--- config.mk ---
export PLATFORM = asap7
export DESIGN_NAME = led_status_sequencer
export DESIGN_NICKNAME = d
export VERILOG_FILES = /design/src/rtl/led_seq_pkg.sv /design/src/rtl/led_status_sequencer_tick_prescaler.sv /design/src/rtl/led_status_sequencer.sv
export SDC_FILE = /design/constraint.sdc
export NUM_CORES = 1
export LEC_CHECK = 0
export CORE_MARGIN = 2.5
export CORE_UTILIZATION = 40
export CORNER = BC
export DETAILED_ROUTE_END_ITERATION = 16
export DONT_BUFFER_PORTS = 1
export MAX_ROUTING_LAYER = M5
export SLEW_MARGIN = 20
export SYNTH_ARGS = -nofsm -noshare
export SYNTH_HDL_FRONTEND = slang
export SYNTH_SLANG_ARGS = --single-unit
--- constraint.sdc ---
# times in ps, capacitances in fF
create_clock -name clk -period 317 [get_ports clk]
set_clock_uncertainty 10 [all_clocks]
set_input_delay 15.85 -clock clk [delete_from_list [all_inputs] [get_ports clk]]
set_output_delay 15.85 -clock clk [all_outputs]
set_load 5 [all_outputs]
--- src/rtl/led_seq_pkg.sv ---
// Shared encodings for the status-LED sequencer: colour codes, win-detect codes
// and the controller state enum.
package led_seq_pkg;

  localparam logic [1:0] COL_OFF   = 2'b00;
  localparam logic [1:0] COL_RED   = 2'b01;
  localparam logic [1:0] COL_GREEN = 2'b10;
  localparam logic [1:0] COL_BLUE  = 2'b11;

  localparam logic [1:0] DW_NONE = 2'b00;
  localparam logic [1:0] DW_P1   = 2'b01;
  localparam logic [1:0] DW_P2   = 2'b10;
  localparam logic [1:0] DW_DRAW = 2'b11;

  typedef enum logic [2:0] {
    IDLE,
    TURN,
    WIN_BLINK,
    WIN_HOLD,
    DRAW_CYCLE
  } state_t;

  // Draw animation walks red -> green -> blue -> red and never shows off.
  function automatic logic [1:0] next_draw_colour(input logic [1:0] c);
    case (c)
      COL_RED:   next_draw_colour = COL_GREEN;
      COL_GREEN: next_draw_colour = COL_BLUE;
      default:   next_draw_colour = COL_RED;
    endcase
  endfunction

endpackage

--- src/rtl/led_status_sequencer_tick_prescaler.sv ---
// Free-running animation tick divider; restart realigns it so the first tick
// lands exactly TICK_DIV cycles later.
module tick_prescaler #(
  parameter int TICK_DIV = 50_000_000
) (
  input  logic clk,
  input  logic rst,
  input  logic restart,
  output logic tick
);

  localparam int CW = (TICK_DIV > 1) ? $clog2(TICK_DIV) : 1;
  localparam logic [CW-1:0] LAST = CW'(TICK_DIV - 1);

  logic [CW-1:0] count;

  assign tick = (count == LAST);

  always_ff @(posedge clk or posedge rst) begin
    if (rst) begin
      count <= '0;
    end else if (restart || tick) begin
      count <= '0;
    end else begin
      count <= count + CW'(1);
    end
  end

endmodule

--- src/rtl/led_status_sequencer.sv ---
// Board status-LED controller: maps game events to the RGB driver colour code
// and owns all blink/cycle timing.
module led_status_sequencer
  import led_seq_pkg::*;
#(
  parameter int TICK_DIV    = 50_000_000,
  parameter int BLINK_COUNT = 6
) (
  input  logic       clk,
  input  logic       rst,
  input  logic       game_active,
  input  logic       turn,
  input  logic [1:0] detect_win,
  input  logic       clear,
  output logic [1:0] color_sel,
  output logic       busy,
  output logic       result_shown
);

  localparam int BW = $clog2(BLINK_COUNT + 1);

  state_t        state, state_next;
  logic [1:0]    winner, winner_next;
  logic [1:0]    color_next;
  logic [BW-1:0] blink_cnt, blink_cnt_next;
  logic          busy_next, shown_next;
  logic          tick, restart;

  assign restart = (state_next != state);

  tick_prescaler #(.TICK_DIV(TICK_DIV)) u_tick (
    .clk     (clk),
    .rst     (rst),
    .restart (restart),
    .tick    (tick)
  );

  // The registered colour doubles as the blink phase and the draw-cycle position.
  always_comb begin
    state_next     = state;
    winner_next    = winner;
    blink_cnt_next = blink_cnt;
    color_next     = color_sel;
    if (clear) begin
      state_next = IDLE;
      color_next = COL_OFF;
    end else begin
      case (state)
        IDLE: begin
          color_next = COL_OFF;
          if (game_active) begin
            state_next = TURN;
            color_next = turn ? COL_GREEN : COL_RED;
          end
        end
        TURN: begin
          color_next = turn ? COL_GREEN : COL_RED;
          if (detect_win == DW_P1 || detect_win == DW_P2) begin
            state_next     = WIN_BLINK;
            winner_next    = detect_win;
            blink_cnt_next = '0;
            color_next     = detect_win;
          end else if (detect_win == DW_DRAW) begin
            state_next = DRAW_CYCLE;
            color_next = COL_RED;
          end else if (!game_active) begin
            state_next = IDLE;
            color_next = COL_OFF;
          end
        end
        WIN_BLINK: begin
          if (tick) begin
            blink_cnt_next = blink_cnt + BW'(1);
            if (blink_cnt_next == BW'(BLINK_COUNT)) begin
              state_next = WIN_HOLD;
              color_next = winner;
            end else begin
              color_next = (color_sel == COL_OFF) ? winner : COL_OFF;
            end
          end
        end
        WIN_HOLD: begin
          color_next = winner;
        end
        DRAW_CYCLE: begin
          if (tick) begin
            color_next = next_draw_colour(color_sel);
          end
        end
        default: begin
          state_next = IDLE;
          color_next = COL_OFF;
        end
      endcase
    end
    busy_next  = (state_next == WIN_BLINK) || (state_next == DRAW_CYCLE);
    shown_next = (state_next == WIN_HOLD) && (state != WIN_HOLD);
  end

  always_ff @(posedge clk or posedge rst) begin
    if (rst) begin
      state        <= IDLE;
      winner       <= COL_OFF;
      blink_cnt    <= '0;
      color_sel    <= COL_OFF;
      busy         <= 1'b0;
      result_shown <= 1'b0;
    end else begin
      state        <= state_next;
      winner       <= winner_next;
      blink_cnt    <= blink_cnt_next;
      color_sel    <= color_next;
      busy         <= busy_next;
      result_shown <= shown_next;
    end
  end

endmodule

Word-level counts from Yosys, hierarchy flattened
Index checks and enable logic that the tools add are counted.

operators by class
  equality and inequality tests = 20
  $add $sub $neg = 2
  reduce and logical (&&, ||, !) cells = 11
  multiplexer cells = 23
  bitwise logic cells = 1

operators by type and width
  cell                                                    number
  2-to-1 mux 3 bit                                        9
  adder 26 x 1 -> 26 bit (second input constant)          1
  == test 26 bit (second input constant)                  1
  2-to-1 mux 26 bit                                       1
  2-to-1 mux 2 bit                                        9
  == test 3 x 2 -> 1 bit (second input constant)          4
  one-hot mux 3 bit (4 select lines)                      1
  one-hot mux 2 bit (5 select lines)                      1
  == test 3 bit (second input constant)                   3
  inequality test 3 x 2 -> 1 bit (second input constant)  3
  == test 2 bit (second input constant)                   3
  one-hot mux 3 bit (2 select lines)                      1
  == test 2 x 1 -> 1 bit (second input constant)          2
  one-hot mux 2 bit (2 select lines)                      1
  AND reduction 4 bit                                     1
  adder 3 x 1 -> 3 bit (second input constant)            1
  == test 3 x 1 -> 1 bit (second input constant)          1
  logical NOT 3 bit                                       1
  logical OR 1 bit                                        3
  inequality test 3 bit                                   1
  AND reduction 3 bit                                     1
  logical NOT 2 bit                                       1
  inequality test 2 x 1 -> 1 bit (second input constant)  1
  inequality test 2 bit (second input constant)           1
  5 further kinds                                         5

word-level totals
  word-level logic and storage cells = 64
  flip-flop bits (word level) = 38

Longest topological paths before layout
Gate-level depths: netlist of run 1.

  depth after elaboration = 9
  depth in mapped cells = 7
  mapped depth without buffers = 5

Cells and area by module
A second synthesis of run 1 with hierarchy kept.

second synthesis, totals
  cell total of the unflattened synthesis = 225
  area, all modules = 32.193 um2

by module, submodules not included
  module                seq. area each (um2)  times used  cells an instance  area each (um2)
  tick_prescaler        9.856                 1           131                19.639
  led_status_sequencer  4.549                 1           94                 12.553

Worst setup path before layout of run 1
OpenSTA, ideal clock, no wires.

  path kind = flip-flop to flip-flop
  start = reg u_tick.count[0]
  end = reg u_tick.count[21]
  buffers on the path = 0
  setup time = 14.6 ps
  stages on the path, launching flop included = 6
  arrival = 211.3 ps
  path slack = 81.1 ps
  required time = 292.4 ps
  cell sequence = DFFASRHQNx1 > OR4x1 > OR3x1 > OR5x1 > XOR2x2 > AND2x2

on the way
  longest elaborated chain between the ends = 7
  elaborated cells between the ends (all ways) = 8
  classes of those cells = add/sub (1); eq/ne (2); mux (4); reduce/logical (1)

RTL lines
  item                                RTL line                                   source
  from (decl)                         led_status_sequencer_tick_prescaler.sv:15  logic [CW-1:0] count;
  from (signal assigned)              led_status_sequencer_tick_prescaler.sv:25  count <= count + CW'(1);
  == test 26 bit                      led_status_sequencer_tick_prescaler.sv:17  assign tick = (count == LAST);
  2-to-1 mux 3 bit                    led_status_sequencer.sv:72                 if (tick) begin
  one-hot mux 3 bit (4 select lines)  led_status_sequencer.sv:48                 case (state)
  2-to-1 mux 3 bit                    led_status_sequencer.sv:44                 if (clear) begin
  inequality test 3 bit               led_status_sequencer.sv:29                 assign restart = (state_next != state);
  logical OR 1 bit                    led_status_sequencer_tick_prescaler.sv:22  end else if (restart || tick) begin
  2-to-1 mux 26 bit *                 led_status_sequencer_tick_prescaler.sv:22

Mark *: on every way between the ends. The rest lies on a longest branch, timed or not.
A chain may end at the register's enable or synchronous reset.

Final worst setup path of run 1
  start = reg u_tick.count[7]
  end = reg u_tick.count[24]

The elaborated chain is that of the path after synthesis.

==> key figures, run 1 <==
Status
  • Run status: complete, no violations

Yosys
  • Most area-hungry cell type in the Yosys netlist: DFFASRHQNx1
  • Prevailing post-synth register cell: DFFASRHQNx1
  • Number of distinct library cell variants in the gate-level netlist after synthesis: 33
  • Synthesized area: 33.4 sq um
  • Synth area leaders: DFFASRHQNx1 (43%), AND3x1 (5.2%), OAI21x1 (4.9%), OR4x1 (4.0%), AND2x2 (3.7%)
  • Async SR Flop Fraction: 100%
  • Register area share after synthesis: 43.2%
  • Yosys Warn Count: 1
  • Count of state elements after synthesis: 38
  • Synthesized instance count: 233
  • Yosys top cell area share: 43.2%
  • Post-Synthesis Mean Instance Area: 0.143 sq um

Place
  • Placer Congestion: 0.604
  • Number of buffers added on ports: 0
  • DP HPWL: 436 um

Critical path
  • Slowest cell delay on critical path: 64 ps
  • Worst reg2reg startpoint: u_tick.count[7]$_DFF_PP0_
  • Start point of the critical path: u_tick.count[7]$_DFF_PP0_
  • Nature of the critical path endpoint: flip-flop
  • Slack of the worst reg-to-reg path: 54 ps
  • Maximum fanout count along the critical path: 14
  • Worst Path Class, Setup: flip-flop to flip-flop
  • Slowest cell on the critical path: DFFASRHQNx1
  • CP cell instances: AND4x1 > AND5x1 > AND4x2 > AOI211x1 > OA211x2
  • Sort of element at the start of the critical path: flip-flop
  • Number of buffers and inverters on the critical path: 0
  • Data required time at the worst endpoint: 341 ps
  • Top delay family on crit path: simple AND/OR/NAND/NOR gates
  • Critical Path AT: 287 ps

Finish
  • Total number of nets in the final design: 285
  • Share of cells above drive strength 1: 22.9%
  • FILL cells: 421
  • Commonest cells after routing, fill and taps aside: DFFASRHQNx1 (38), TIEHIx1 (38), INVx1 (23), AND3x1 (20), BUFx2 (16)
  • Area taken by multi-input logic gates: 17.0 sq um
  • Antenna cell count: 0
  • Total area of sequential cells: 14.4 sq um
  • Utilization after layout: 46.7%
  • Area added between synthesis and finish: 13.2%

Die
  • Ports: 11
  • Horizontal die dimension: 14.1 um
  • Initial standard-cell utilization of the core: 41.3%
  • Placeable Area: 80.8 sq um
  • Area of the die: 200 sq um
  • Vertical die dimension: 14.1 um
  • Site Rows: 33

Clocking
  • Clock latency at the later pin of the worst-skew pair: 39 ps
  • Clock sink count: 38
  • Clock tree from TritonCTS: done
  • Clock transition at path regs: 26 ps
  • TritonCTS buffer count: 5
  • Clock root cell: BUFx2
  • Post-CTS Resized: 0
  • H-tree depth reported by CTS: 2
  • Max clock buf depth: 2

STA
  • Finish-stage setup viols: 0
  • Clock period minus final worst setup slack: 263 ps
  • Final setup TNS: 0 ps
  • Final Slew Violations: 0
  • Fmax: 3800 MHz
  • Part of the cycle the worst path needs: 83.0%
  • Slew HR: 66.0%
  • Actual transition at the worst max-transition pin: 109 ps
  • Setup repair after global routing missed its margin: no
  • Hold Fails Final Rpt: 0

Global route
  • Global-route wire length before repair: 995 um
  • Total congestion overflow: 0
  • Via count of the first global-routing pass: 2176
  • Largest net degree at the start of global routing: 39
  • Global-route usage over all layers: 4.85%

Pwr
  • Worst vdd ir: 0.00184 V
  • Static leakage: 16.3 nW
  • Power per unit of standard cell area: 8590 nW/um^2

Detailed routing
  • Antenna violation net count after detailed routing: 0
  • Detailed-route DRC error count: 0
  • Initial detailed-routing violation count: 64
  • Final routed wirelength across all metal layers: 605 um
  • Routed via count: 2367
  • M3 wirelength from detailed routing: 277 um
  • DR WL M4: 54 um
  • Wirelength per Cell: 1.75 um
  • Iteration count of the initial detailed-routing pass: 4
  • M2 Routed Length: 255 um
  • Via-per-instance ratio: 6.86

Worst hold path
  • Tightest Hold Check Type: input pin to async pin

Job
  • Max Cap Violations: 0
-- report_power, final --
group	internal (mW)	switching, mW	leakage, nW	total (mW)
registers	0.122	0.0133	3.87	0.135
logic	0.0335	0.0378	11.8	0.0714
clock network	0.0606	0.0573	0.641	0.118
-- worst register-to-register path: cells and delay by family, from the launching register on --
kind            cells  stage delay (ps)
flops               1               64
compound gates      2               92
simple gates        3               92
-- synth_stat cells, drive strengths merged, types with 3 or more instances --
cell type,number
DFFASRHQN,38
INV,23
AND3,22
AND2,14
AO21,14
NAND2,14
OAI21,14
OR4,13
BUF,11
OR3,11
OA211,8
AND4,7
XOR2,6
AND5,5
NOR2,5
NOR3,4
OR2,4
OR5,4
OA21,3
-- logic make-up (layout without fill, tap and decap cells) --
family                 count (synthesis)  after routing  synth area share [%]
AO/OA/AOI/OAI                         49             49                  17.4
XOR/XNOR                               8              8                  3.85
buffers and inverters                 34             43                  5.73
flip-flops                            38             38                  43.2
other                                  1             38                 0.131
AND/OR/NAND/NOR                      103            103                  29.7
-- per-layer routing --
| metal | share of wire (%) | vias to the layer above | GRT usage, % |
|---|---|---|---|
| M7 | 0 | - | - |
| M2 | 42 | 1338 | 8.97 |
| M3 | 46 | 125 | 6.95 |
| M1 | - | 889 | - |
| M5 | 2.8 | 0 | 1.00 |
| M4 | 8.9 | 15 | 1.18 |
| M6 | 0 | 0 | - |
-- what timing repair did --
| action | in CTS | in global routing |
|---|---|---|
| hold buffers | 10 | 0 |
| endpoints found under the setup margin | 0 | 0 |
| setup buffers | 0 | 0 |
| hold endpoints to repair | 43 | 0 |
-- final timing paths --
kind / to / depth (start not counted)
worst max-delay path: u_tick.count[24]$_DFF_PP0_ / 5
worst min-delay path: winner[0]$_DFFE_PP0P_ / 4
worst max register to register: u_tick.count[24]$_DFF_PP0_ / 5
worst min register to register: winner[0]$_DFFE_PP0P_ / 1
max in group asynchronous: u_tick.count[8]$_DFF_PP0_ / 4
min in group clk: winner[0]$_DFFE_PP0P_ / 4
-- per-stage QoR --
step / std cells / instance area [sq um] / hold WS (ps) / setup slack, ps / total power, mW
2_1_floorplan: 270 / 35.0 / 25.3 / 81.1 / 0.200
3_3_place_gp: 327 / 36.2 / 12.0 / 60.8 / 0.204
3_5_place_dp: 327 / 36.2 / 12.1 / 56.3 / 0.205
4_1_cts: 345 / 37.7 / 1.07 / 52.3 / 0.327
5_1_grt: 345 / 37.7 / 0.967 / 42.4 / 0.336
6_report: 345 / 37.7 / 1.41 / 53.9 / 0.324
-- sequential cells by signal (all words and copies together), names as in the netlist --
signal and count:
u_tick.count 26, blink_cnt 3, state 3, color_sel 2, winner 2, busy 1, result_shown 1
-- cell type report --
type	instances	area share, %
clock buffers	8	2.24
tie cells	38	4.40
inverters	23	2.67
repair buffers	12	2.39
well taps	66	5.10
flip-flops and latches	38	38.2
multi-input cells	160	45.0
Note: power is estimated with default switching activity, not from simulation.
==> run 2: changes to the inputs <==
Clock period 317 ps to 240 ps, I/O delays scaled along.
==> run 2 against run 1 <==
  * Clock power grew 38%
  * Maximum frequency grew 13%
  * Via count grew 3.5%
  * Hold slack lost 0.084 ps
  * Sequential share of layout area shrank 2.5 points
  * Sequential cell count is the same
  * Power grew 38%
  * Die area is the same
  * Worst setup slack lost 46 ps
  * Register-to-register slack lost 46 ps
  * Final cell count grew 8.7%
  * Combinational power grew 58%
==> key figures, run 2 (synthesis gave the netlist of run 1 again) <==
Detailed routing
  • Routed via count: 2450 (+3.5%)
  • Iteration count of the initial detailed-routing pass: 2 (-2)
  • Initial detailed-routing violation count: 90 (+41%)
  • Antenna violation net count after detailed routing: 0 (unchanged)
  • Final routed wirelength across all metal layers: 636 um (+5.1%)
  • Wirelength per Cell: 1.70 um (-3.3%)
  • Via-per-instance ratio: 6.53 (-4.8%)
  • Detailed-route DRC error count: 0 (unchanged)

STA
  • Fmax: 4300 MHz (+13%)
  • Clock period minus final worst setup slack: 232 ps (-30.7 ps)
  • Hold Fails Final Rpt: 0 (unchanged)
  • Part of the cycle the worst path needs: 96.8% (+14 points)
  • Setup repair after global routing missed its margin: no
  • Actual transition at the worst max-transition pin: 68.0 ps (-40.7 ps)
  • Slew HR: 78.8% (+13 points)
  • Final setup TNS: 0 ps (unchanged)
  • Final Slew Violations: 0 (unchanged)
  • Finish-stage setup viols: 0 (unchanged)

Finish
  • Largest register FFs: 26 (unchanged)
  • FILL cells: 451 (+7.1%)
  • Share of cells above drive strength 1: 30.4% (+7.5 points)
  • Antenna cell count: 0 (unchanged)
  • Commonest cells after routing, fill and taps aside: DFFASRHQNx1 (38), TIEHIx1 (38), BUFx3 (28), INVx1 (23), AND3x1 (20)
  • Registers with the most flip-flops: u_tick.count (26), blink_cnt (3), state (3)
  • Non-Filler Cell Area, Final: 40.4 sq um (+6.9%)
  • Area added between synthesis and finish: 21.0%
  • Most flop-heavy register: u_tick.count
  • Total number of nets in the final design: 315 (+11%)

Die
  • Area of the die: 200 sq um (unchanged)
  • Ports: 11 (unchanged)
  • Vertical die dimension: 14.1 um (unchanged)
  • Site Rows: 33 (unchanged)
  • Placeable Area: 80.8 sq um (unchanged)
  • Initial standard-cell utilization of the core: 41.3% (unchanged)
  • Horizontal die dimension: 14.1 um (unchanged)

Critical path
  • Critical Path AT: 248 ps (-38 ps)
  • Slowest cell on the critical path: DFFASRHQNx1
  • Dominant cell type by count on the critical path: OR5x1
  • CP cell instances: OR5x1 > OR3x1 > OR5x1 > XOR2x2 > AND2x2
  • Data required time at the worst endpoint: 256 ps (-85 ps)
  • Slowest cell delay on critical path: 51 ps (-13 ps)
  • Worst Path Class, Setup: flip-flop to flip-flop
  • Nature of the critical path endpoint: flip-flop
  • Maximum fanout count along the critical path: 6 (-8)
  • Sort of element at the start of the critical path: flip-flop

Pwr
  • Worst vdd ir: 0.00229 V (+24%)
  • Switching Share: 33.2% (-0.25 points)
  • Clk pwr share: 36.2% (-0.2 points)
  • Static leakage: 20.1 nW (+23%)
  • Internal power summed over all cells: 0.300 mW (+39%)
  • Sequential share of power: 38.5% (-3.1 points)
  • Power per unit of standard cell area: 11100 nW/um^2 (+29%)
  • Logic gate share of total power: 25.3% (+3.3 points)
  • Net switching power figure: 0.149 mW (+37%)

Global route
  • Largest net degree at the start of global routing: 24 (-38%)
  • Global-route wire length before repair: 1050 um (+5.0%)
  • Global-route usage over all layers: 5.16% (+0.31 points)
  • Total congestion overflow: 0 (unchanged)
  • Via count of the first global-routing pass: 2182 (+0.28%)

Job
  • Max Cap Violations: 0 (unchanged)

Place
  • Placed inst area: 38.4 sq um (+6.3%)
  • Number of buffers added on ports: 0 (unchanged)
  • Placer Congestion: 0.576 (-4.7%)
  • DP HPWL: 479 um (+9.9%)

Clocking
  • Max clock buf depth: 2 (unchanged)
  • Clock transition at path regs: 27 ps (about the same)
  • Clock latency at the later pin of the worst-skew pair: 39 ps (about the same)
  • H-tree depth reported by CTS: 2 (unchanged)
  • TritonCTS buffer count: 5 (unchanged)
  • Clock tree from TritonCTS: done
  • Clock sink count: 38 (unchanged)
  • Setup repair bufs after CTS: 0 (unchanged)
  • Clock root cell: BUFx2

Status
  • Run status: complete, no violations

Worst hold path
  • Tightest Hold Check Type: input pin to async pin
## run 2: power by group through the flow
stage	Combinational [mW]	Clock (mW)	Sequential, mW
2_1_floorplan	0.0864	0	0.178
3_3_place_gp	0.105	0	0.178
3_5_place_dp	0.105	0	0.178
4_1_cts	0.114	0.165	0.173
5_1_grt	0.119	0.173	0.174
6_report	0.113	0.163	0.173
## run 2: timing repair
action                                  CTS  global route
hold buffers                             14             0
gates resized for setup                   0             0
endpoints found under the setup margin    0             0
endpoints found under the hold margin    46             0
## run 2: worst paths after layout
| path | start | to | slack (ps) | cells after the start |
|---|---|---|---|---|
| worst max-delay path | u_tick.count[9]$_DFF_PP0_ | u_tick.count[21]$_DFF_PP0_ | 8 | 5 |
| worst max register to register | u_tick.count[9]$_DFF_PP0_ | u_tick.count[21]$_DFF_PP0_ | 8 | 5 |
| max in group asynchronous | rst | u_tick.count[22]$_DFF_PP0_ | 165 | 6 |
| worst min register to register | winner[0]$_DFFE_PP0P_ | winner[0]$_DFFE_PP0P_ | 31 | 1 |
| worst min-delay path | rst | u_tick.count[7]$_DFF_PP0_ | 1 | 5 |
| min in group clk | detect_win[0] | state[1]$_DFF_PP0_ | 2 | 3 |
## run 2: critical path: cells and delay by family (launching register included)
| family | cells | cell delay (ps) |
|---|---|---|
| xor+xnor | 1 | 28 |
| flops | 1 | 51 |
| simple gates | 4 | 130 |
## run 2: area by class of cell
| cell class | instances | area, sq um | area share (%) |
|---|---|---|---|
| clock buffers | 8 | 0.889 | 2.20 |
| inverters | 23 | 1.01 | 2.49 |
| multi-input cells | 160 | 17.0 | 42.1 |
| flip-flops and latches | 38 | 14.4 | 35.7 |
| well taps | 66 | 1.92 | 4.77 |
| tie cells | 38 | 1.66 | 4.12 |
| repair buffers | 42 | 3.47 | 8.60 |
## run 2: metrics by stage
step | worst slack, ps | utilization, % | instances | power, mW | hold slack [ps]
after floorplan | 4.07 | - | 270 | 0.264 | 21.5
after global placement | 14.3 | 47.6 | 353 | 0.282 | 8.23
after detailed placement | 11.4 | 47.6 | 353 | 0.283 | 8.28
after CTS | 6.62 | 49.9 | 375 | 0.452 | 0.846
after global routing | 1.82 | 49.9 | 375 | 0.466 | 0.418
final | 7.61 | 49.9 | 375 | 0.449 | 1.33
## run 2: layer usage
| layer | track usage (%) | vias up | routed length, um |
|---|---|---|---|
| M2 | 9.78 | 1384 | 271 |
| M6 | - | 0 | 0 |
| M7 | - | - | 0 |
| M5 | 1.29 | 0 | 20 |
| M3 | 7.07 | 100 | 295 |
| M1 | - | 949 | - |
| M4 | 1.20 | 17 | 48 |
